$ cat src/rtl/mem_pkg.sv
// rtl/mem_pkg.sv - shared funct3 codes, FSM states and access-size helpers
package mem_pkg;

  localparam logic [2:0] LB  = 3'b000;
  localparam logic [2:0] LH  = 3'b001;
  localparam logic [2:0] LW  = 3'b010;
  localparam logic [2:0] LBU = 3'b100;
  localparam logic [2:0] LHU = 3'b101;
  localparam logic [2:0] SB  = 3'b000;
  localparam logic [2:0] SH  = 3'b001;
  localparam logic [2:0] SW  = 3'b010;

  typedef enum logic [1:0] {IDLE, XFER, DRAIN, RESP} state_t;

  function automatic logic [2:0] size_to_n(input logic [1:0] size);
    case (size)
      2'b00:   return 3'd1;
      2'b01:   return 3'd2;
      default: return 3'd4;
    endcase
  endfunction

  // Legal opcode for the direction and naturally aligned for its size.
  function automatic logic access_ok(input logic write, input logic [2:0] funct3,
                                     input logic [1:0] addr_lo);
    logic legal;
    logic aligned;
    if (write) legal = funct3 inside {SB, SH, SW};
    else       legal = funct3 inside {LB, LH, LW, LBU, LHU};
    case (funct3[1:0])
      2'b01:   aligned = ~addr_lo[0];
      2'b10:   aligned = (addr_lo == 2'b00);
      default: aligned = 1'b1;
    endcase
    return legal && aligned;
  endfunction

endpackage

$ cat src/rtl/load_extend.sv
// rtl/load_extend.sv - sign/zero extension of assembled load data
module load_extend
  import mem_pkg::*;
(
  input  logic [2:0]  funct3,
  input  logic [31:0] raw,
  output logic [31:0] data
);

  always_comb begin
    data = raw;
    case (funct3)
      LB:      data = {{24{raw[7]}}, raw[7:0]};
      LH:      data = {{16{raw[15]}}, raw[15:0]};
      LBU:     data = {24'h000000, raw[7:0]};
      LHU:     data = {16'h0000, raw[15:0]};
      default: data = raw;
    endcase
  end

endmodule

$ cat src/rtl/mem_access_unit.sv
// rtl/mem_access_unit.sv - splits word/half/byte loads and stores into byte-memory accesses
module mem_access_unit
  import mem_pkg::*;
(
  input  logic        clk,
  input  logic        rst_n,
  input  logic        req_valid,
  output logic        req_ready,
  input  logic        req_write,
  input  logic [2:0]  req_funct3,
  input  logic [31:0] req_addr,
  input  logic [31:0] req_wdata,
  output logic        rsp_valid,
  output logic        rsp_err,
  output logic [31:0] rsp_rdata,
  output logic        mem_en,
  output logic        mem_we,
  output logic [31:0] mem_addr,
  output logic [7:0]  mem_wdata,
  input  logic [7:0]  mem_rdata
);

  state_t      state;
  logic [1:0]  idx;
  logic [1:0]  nidx;
  logic [2:0]  funct3_q;
  logic        write_q;
  logic [31:0] wdata_q;
  logic [31:0] raw;
  logic [31:0] raw_next;
  logic [31:0] ext_data;
  logic        cap_valid;
  logic [1:0]  cap_lane;
  logic        last;

  // Read data lags mem_en by one cycle, so lanes are filled one cycle behind the strobe.
  always_comb begin
    raw_next = raw;
    if (cap_valid) raw_next[{cap_lane, 3'b000} +: 8] = mem_rdata;
  end

  assign nidx = idx + 2'd1;
  assign last = ({1'b0, idx} == (size_to_n(funct3_q[1:0]) - 3'd1));

  load_extend u_load_extend (
    .funct3 (funct3_q),
    .raw    (raw_next),
    .data   (ext_data)
  );

  always_ff @(posedge clk or negedge rst_n) begin
    if (!rst_n) begin
      state     <= IDLE;
      req_ready <= 1'b0;
      rsp_valid <= 1'b0;
      rsp_err   <= 1'b0;
      rsp_rdata <= '0;
      mem_en    <= 1'b0;
      mem_we    <= 1'b0;
      mem_addr  <= '0;
      mem_wdata <= '0;
      idx       <= '0;
      funct3_q  <= '0;
      write_q   <= 1'b0;
      wdata_q   <= '0;
      raw       <= '0;
      cap_valid <= 1'b0;
      cap_lane  <= '0;
    end else begin
      raw       <= raw_next;
      cap_valid <= mem_en & ~mem_we;
      cap_lane  <= idx;
      case (state)
        IDLE: begin
          if (req_ready && req_valid) begin
            req_ready <= 1'b0;
            funct3_q  <= req_funct3;
            write_q   <= req_write;
            wdata_q   <= req_wdata;
            raw       <= '0;
            idx       <= '0;
            if (access_ok(req_write, req_funct3, req_addr[1:0])) begin
              state     <= XFER;
              mem_en    <= 1'b1;
              mem_we    <= req_write;
              mem_addr  <= req_addr;
              mem_wdata <= req_wdata[7:0];
            end else begin
              state     <= RESP;
              rsp_valid <= 1'b1;
              rsp_err   <= 1'b1;
              rsp_rdata <= '0;
            end
          end else begin
            req_ready <= 1'b1;
          end
        end
        XFER: begin
          if (last) begin
            mem_en <= 1'b0;
            mem_we <= 1'b0;
            if (write_q) begin
              state     <= RESP;
              rsp_valid <= 1'b1;
              rsp_err   <= 1'b0;
              rsp_rdata <= '0;
            end else begin
              state <= DRAIN;
            end
          end else begin
            idx       <= nidx;
            mem_addr  <= mem_addr + 32'd1;
            mem_wdata <= wdata_q[{nidx, 3'b000} +: 8];
          end
        end
        DRAIN: begin
          state     <= RESP;
          rsp_valid <= 1'b1;
          rsp_err   <= 1'b0;
          rsp_rdata <= ext_data;
        end
        RESP: begin
          state     <= IDLE;
          req_ready <= 1'b1;
          rsp_valid <= 1'b0;
          rsp_err   <= 1'b0;
          rsp_rdata <= '0;
        end
        default: state <= IDLE;
      endcase
    end
  end

endmodule

$ cat config.mk
export PLATFORM = asap7
export DESIGN_NAME = mem_access_unit
export DESIGN_NICKNAME = d
export VERILOG_FILES = /design/src/rtl/mem_pkg.sv /design/src/rtl/load_extend.sv /design/src/rtl/mem_access_unit.sv
export SDC_FILE = /design/constraint.sdc
export NUM_CORES = 1
export LEC_CHECK = 0
export ABC_AREA = 1
export ABC_CLOCK_PERIOD_IN_PS = 380
export BUFFER_PORTS_ARGS = -buffer_cell BUFx4_ASAP7_75t_R
export CAP_MARGIN = 20
export CORE_MARGIN = 1
export CORE_UTILIZATION = 31
export CORNER = TC
export CTS_CLUSTER_DIAMETER = 25
export DETAILED_ROUTE_END_ITERATION = 6
export GPL_ROUTABILITY_DRIVEN = 0
export GPL_TIMING_DRIVEN = 0
export PLACE_DENSITY = 0.54
export SETUP_SLACK_MARGIN = 30.0
export SYNTH_ARGS = -nofsm -noshare
export SYNTH_HDL_FRONTEND = slang
export SYNTH_SLANG_ARGS = --single-unit
$ cat constraint.sdc
# times in ps, capacitances in fF
create_clock -name clk -period 380 [get_ports clk]
set_input_delay 76 -clock clk [delete_from_list [all_inputs] [get_ports clk]]
set_output_delay 76 -clock clk [all_outputs]
set_load 1 [all_outputs]
==> results of run 1 <==
[where the power goes]
group	internal, mW	total (mW)	switching (mW)
clock	0.220	0.445	0.225
combinational	0.720	1.68	0.958
sequential	0.721	0.892	0.170
[per-stage QoR]
stage	hold slack [ps]	power, mW
global route	6.32	3.15
global placement	57.0	2.57
detailed placement	56.8	2.58
floorplan	54.8	2.15
CTS	7.39	3.03
finish	9.76	3.02
[metal layers]
layer | vias up | routed length, um
M5 | 0 | 110
M1 | 3613 | -
M7 | - | 0
M4 | 86 | 261
M3 | 467 | 1590
M6 | 0 | 0
M2 | 5490 | 1360
[worst max-delay path by stage]
stage               endpoint         from  cells after the start  slack (ps)
3_3_place_gp    mem_addr[18]  mem_addr[0]                      8          18
4_1_cts         mem_addr[26]     state[0]                     10          38
3_5_place_dp    mem_addr[18]  mem_addr[0]                      8          16
6_report        mem_addr[27]  mem_addr[0]                      7          48
2_1_floorplan  rsp_rdata[22]  cap_lane[0]                      9          58
5_1_grt         mem_addr[23]     state[0]                     10          34
[sequential cells by signal, summed over array words and instances (netlist names)]
register,count
write_q,1
mem_we,1
state,2
req_ready,1
rsp_rdata,32
rsp_valid,1
mem_wdata,8
rsp_err,1
wdata_q,32
cap_lane,2
funct3_q,3
raw,32
mem_addr,32
cap_valid,1
mem_en,1
idx,2
[timing repair]
| action | in CTS | in global routing |
|---|---|---|
| setup endpoints to repair | 29 | 9 |
| endpoints found under the hold margin | 4 | 0 |
| setup buffers | 3 | 8 |
| resized for setup | 1 | 0 |
| pin swaps | 2 | 2 |
| hold buffers | 1 | 0 |
[synth_stat cells, drive strengths merged]
| master | count |
|---|---|
| AO21 | 85 |
| NOR2 | 133 |
| NAND3 | 10 |
| XOR2 | 8 |
| OAI22 | 10 |
| OA21 | 18 |
| OR3 | 7 |
| DFFASRHQN | 152 |
| OR2 | 6 |
| NAND2 | 117 |
| BUF | 47 |
| XNOR2 | 1 |
| AO22 | 3 |
| TIEHI | 1 |
| AND2 | 37 |
| AO32 | 5 |
| AOI21 | 71 |
| INV | 115 |
| AND3 | 6 |
| OAI21 | 125 |
| AOI211 | 1 |
[cell type report]
cell class              instances  area (um2)
tie cells                     152        6.65
clock buffers                  18        3.57
multi-input cells             643        64.9
well taps                     152        4.43
fillers                      2184         255
flip-flops and latches        152        57.6
repair buffers                169        17.8
plain buffers                  47        4.26
clock inverters                14        2.61
inverters                     115        5.18
[worst reg2reg max path, stage by stage (launching register included)]
cell	delay, ps
DFFASRHQNx1	76
NOR2x1	38
NAND2x1	36
NOR2x1	50
NAND2x1	53
OR2x2	34
AOI21x1	11
OAI21x1	15
[kinds of logic after synthesis]
group,share of synthesized area
XOR/XNOR,0.0109
buffers and inverters,0.0715
AO/OA/AOI/OAI,0.263
other,0.000331
AND/OR/NAND/NOR,0.217
flip-flops,0.437
==> impl_metrics.env, run 1 <==
export IMPL_reg2reg_from="mem_addr[0]"
export IMPL_busiest_layer="M2"
export IMPL_syn_area_per_cell_um2=0.138
export IMPL_r2r_end="mem_addr[27]"
export IMPL_worstHoldPathType="in -> async"
export IMPL_fin_cells=1462
export IMPL_leakage_nw=121
export IMPL_layout_common_cells="BUFx4, DFFASRHQNx1, TIEHIx1"
export IMPL_track_usage=0.0810
export IMPL_ir_drop_uv=5280
export IMPL_dieArea_um2=512
export IMPL_path_clk_slew_ps=18
export IMPL_final_min_clock_period_ps=332
export IMPL_drive_above_1_share=0.254
export IMPL_slowest_stage="DFFASRHQNx1"
export IMPL_routed_wl_mm=3.33
export IMPL_yosysTopAreaCellShare=0.437
export IMPL_yosysUniqueCellTypes=32
export IMPL_max_cap_viol_count=0
export IMPL_place_ws_ps=16.2
export IMPL_wl_per_cell_um=2.28
export IMPL_critPathMaxStageDelay_ps=76
export IMPL_p_per_area_mw_per_mm2=18100
export IMPL_cts_tree="done"
export IMPL_yosysWarnings=1
export IMPL_clockBufferDepth=2
export IMPL_cp_max_fo=9
export IMPL_reg2reg_slack_ps=48
export IMPL_grt_max_degree=56
export IMPL_status="finished clean"
export IMPL_fin_area_um2=167
export IMPL_clk_latency_ps=91
export IMPL_die_w_um=22.6
export IMPL_critPathKind="reg -> reg"
export IMPL_layout_nets=1376
export IMPL_crit_chain="NOR2x1, NAND2x1, NOR2x1, NAND2x1, OR2x2, AOI21x1, OAI21x1"
export IMPL_ys_seq_elements=152
export IMPL_rsz0062_at_grt="no"
export IMPL_hpwl_mm=2.60
export IMPL_ios=156
export IMPL_initial_utilization=0.313
export IMPL_maxSlewViolCount=0
export IMPL_m2_usage=0.190
export IMPL_post_route_drc_count=0
export IMPL_critPathTopFamily="simple AND/OR/NAND/NOR gates"
export IMPL_root_buffer="BUFx4"
export IMPL_syn_to_final_growth_pct=26.6
export IMPL_fmax_ghz=3.01
export IMPL_skew_ps=9.21
export IMPL_ys_top_cells_by_area="DFFASRHQNx1, OAI21x1, NOR2x1"
export IMPL_num_rows=76
export IMPL_use_m4=0.0251
export IMPL_tightestPinTransition_ps=141
export IMPL_hold_viol_final=0
export IMPL_grt_pass1_vias=9106
export IMPL_reg2regPathDepth=7
export IMPL_diodes=0
export IMPL_cp_end_kind="register"
export IMPL_crit_buf_inv=0
export IMPL_ant_nets=0
export IMPL_setup_ws_ps=47.6
export IMPL_worstSetupStartpointType="register"
export IMPL_grt_ovfl_total=0
export IMPL_port_buffer_count=155
export IMPL_layout_cells_most_common="BUFx4"
export IMPL_max_slew_margin=0.558
export IMPL_die_h_um=22.6
export IMPL_drtIter0Drc=150
export IMPL_cts_made_buffers=17
export IMPL_synth_cells=958
export IMPL_crit_required_ps=447
export IMPL_synth_area_um2=132
export IMPL_grt_pass1_wl_mm=5.10
export IMPL_use_m3=0.157
export IMPL_core_um2=422
export IMPL_setup_tns_ps=0
export IMPL_h_tree_depth=4
export IMPL_seq_area_frac_synth=0.437
export IMPL_vias=9656
export IMPL_crit_arrival_ps=400
export IMPL_postPlaceCellArea_um2=160
export IMPL_synth_top_cell_by_area="DFFASRHQNx1"
export IMPL_finalSetupViolations=0
export IMPL_place_inst=1418
export IMPL_final_util=0.396
export IMPL_finalCritPeriodShare=0.875
export IMPL_cts_sinks=152
export IMPL_via_per_inst=6.60
export IMPL_first_pass_iters=4
(Power assumes the default switching activity.)
==> run 2, diff against run 1 <==
CTS_BUF_LIST = BUFx2_ASAP7_75t_R   (was default)
==> impl_metrics.env, run 2 (same netlist as run 1, synthesis figures left out) <==
export IMPL_cp_max_fo=10
export IMPL_root_buffer="BUFx2"
export IMPL_layout_nets=1435
export IMPL_ir_drop_uv=5250
export IMPL_track_usage=0.0818
export IMPL_h_tree_depth=4
export IMPL_drtIter0Drc=137
export IMPL_p_per_area_mw_per_mm2=16900
export IMPL_grt_ovfl_total=0
export IMPL_fin_cells=1521
export IMPL_grt_max_degree=56
export IMPL_wl_m2_mm=1.38
export IMPL_wl_per_cell_um=2.22
export IMPL_grt_pass1_vias=9360
export IMPL_critPathKind="reg -> reg"
export IMPL_crit_required_ps=453
export IMPL_maxSlewViolCount=0
export IMPL_max_cap_viol_count=0
export IMPL_cts_tree="done"
export IMPL_cts_sinks=152
export IMPL_die_h_um=22.6
export IMPL_num_rows=76
export IMPL_path_clk_slew_ps=51
export IMPL_diodes=0
export IMPL_via_per_inst=6.51
export IMPL_layout_cells_most_common="BUFx4"
export IMPL_clockBufferDepth=2
export IMPL_ios=156
export IMPL_routed_wl_mm=3.37
export IMPL_hpwl_mm=2.60
export IMPL_cp_end_kind="register"
export IMPL_status="finished clean"
export IMPL_fin_area_um2=169
export IMPL_finalCritPeriodShare=0.874
export IMPL_postPlaceCellArea_um2=160
export IMPL_post_route_drc_count=0
export IMPL_final_min_clock_period_ps=332
export IMPL_crit_arrival_ps=406
export IMPL_cts_made_buffers=17
export IMPL_tightestPinTransition_ps=140
export IMPL_max_slew_margin=0.562
export IMPL_ant_nets=0
export IMPL_drive_above_1_share=0.287
export IMPL_grt_pass1_wl_mm=5.18
export IMPL_worstSetupStartpointType="register"
export IMPL_vias=9900
export IMPL_worstHoldPathType="in -> reg"
export IMPL_hold_viol_final=0
export IMPL_dieArea_um2=512
export IMPL_dr_wl_m4_um=244
export IMPL_finalSetupViolations=0
export IMPL_layout_common_cells="BUFx4, DFFASRHQNx1, TIEHIx1"
export IMPL_syn_to_final_growth_pct=28.2
export IMPL_core_um2=422
export IMPL_wl_m3_mm=1.66
export IMPL_die_w_um=22.6
export IMPL_initial_utilization=0.313
export IMPL_setup_tns_ps=0
export IMPL_clk_latency_ps=94
export IMPL_leakage_nw=121
export IMPL_fmax_ghz=3.01
export IMPL_num_fill_cells=2200
export IMPL_place_inst=1418
export IMPL_skew_ps=9.96
export IMPL_port_buffer_count=155
export IMPL_rsz0062_at_grt="no"
export IMPL_first_pass_iters=3
==> run 2: cell count changes in the layout (fill, tap and decap cells not counted), sizes merged <==
| cell | delta |
|---|---|
| BUF | +58 |
| INV | +1 |
==> run 2: final timing paths <==
check,startpoint,to,slack (ps),cells after the start
worst max-delay path,funct3_q[1],mem_addr[23],48,9
worst min-delay path,mem_rdata[7],raw[7],14,3
worst max register to register,funct3_q[1],mem_addr[23],48,9
worst min register to register,rsp_rdata[10],rsp_rdata[10],54,1
max in group asynchronous,rst_n,wdata_q[14],207,5
min in group asynchronous,rst_n,rsp_rdata[18],17,3
==> run 2: metal layers <==
metal,up-vias,part of all wire,global-route usage
M7,-,0,0
M6,0,0,0
M5,0,0.028,0.0219
M4,84,0.072,0.0233
M3,465,0.49,0.162
M2,5620,0.41,0.193
M1,3731,-,-
==> run 2: repair_timing <==
action,CTS,global route
cloned,0,0
hold buffers,56,5
setup buffers,5,5
hold endpoints to repair,103,5
pin swaps,2,2
setup endpoints to repair,40,16
gates resized for setup,1,1
==> run 2: stage by stage <==
stage	hold WS (ps)	utilization	setup WS [ps]	total power [mW]
floorplan	54.8	-	58.3	2.15
global placement	57.0	0.376	18.1	2.57
detailed placement	56.8	0.378	16.2	2.58
CTS	0.00396	0.398	34.4	2.88
global route	1.47	0.401	33.5	2.99
finish	13.6	0.401	47.7	2.85
==> run 2: critical path: stages, from the launching register on <==
cell         delay, ps
DFFASRHQNx1         73
BUFx4f              34
XNOR2x2             41
AOI21x1             26
OAI21x1             28
INVx2               17
BUFx6f              26
BUFx6f              28
OAI21x1             17
OAI21x1             14
==> run 2: power by group <==
part	total (mW)	switching, mW	internal, mW
Sequential	0.885	0.170	0.715
Clock	0.283	0.211	0.0727
Combinational	1.69	0.959	0.726
==> run 2: cell type report <==
| type | instances | area (um2) | share of cell area |
|---|---|---|---|
| plain buffers | 47 | 4.26 | 0.0252 |
| clock buffers | 17 | 1.24 | 0.00733 |
| clock inverters | 15 | 2.67 | 0.0158 |
| inverters | 115 | 5.18 | 0.0306 |
| multi-input cells | 643 | 65.0 | 0.384 |
| flip-flops and latches | 152 | 57.6 | 0.341 |
| well taps | 152 | 4.43 | 0.0262 |
| tie cells | 152 | 6.65 | 0.0393 |
| repair buffers | 228 | 22.1 | 0.131 |
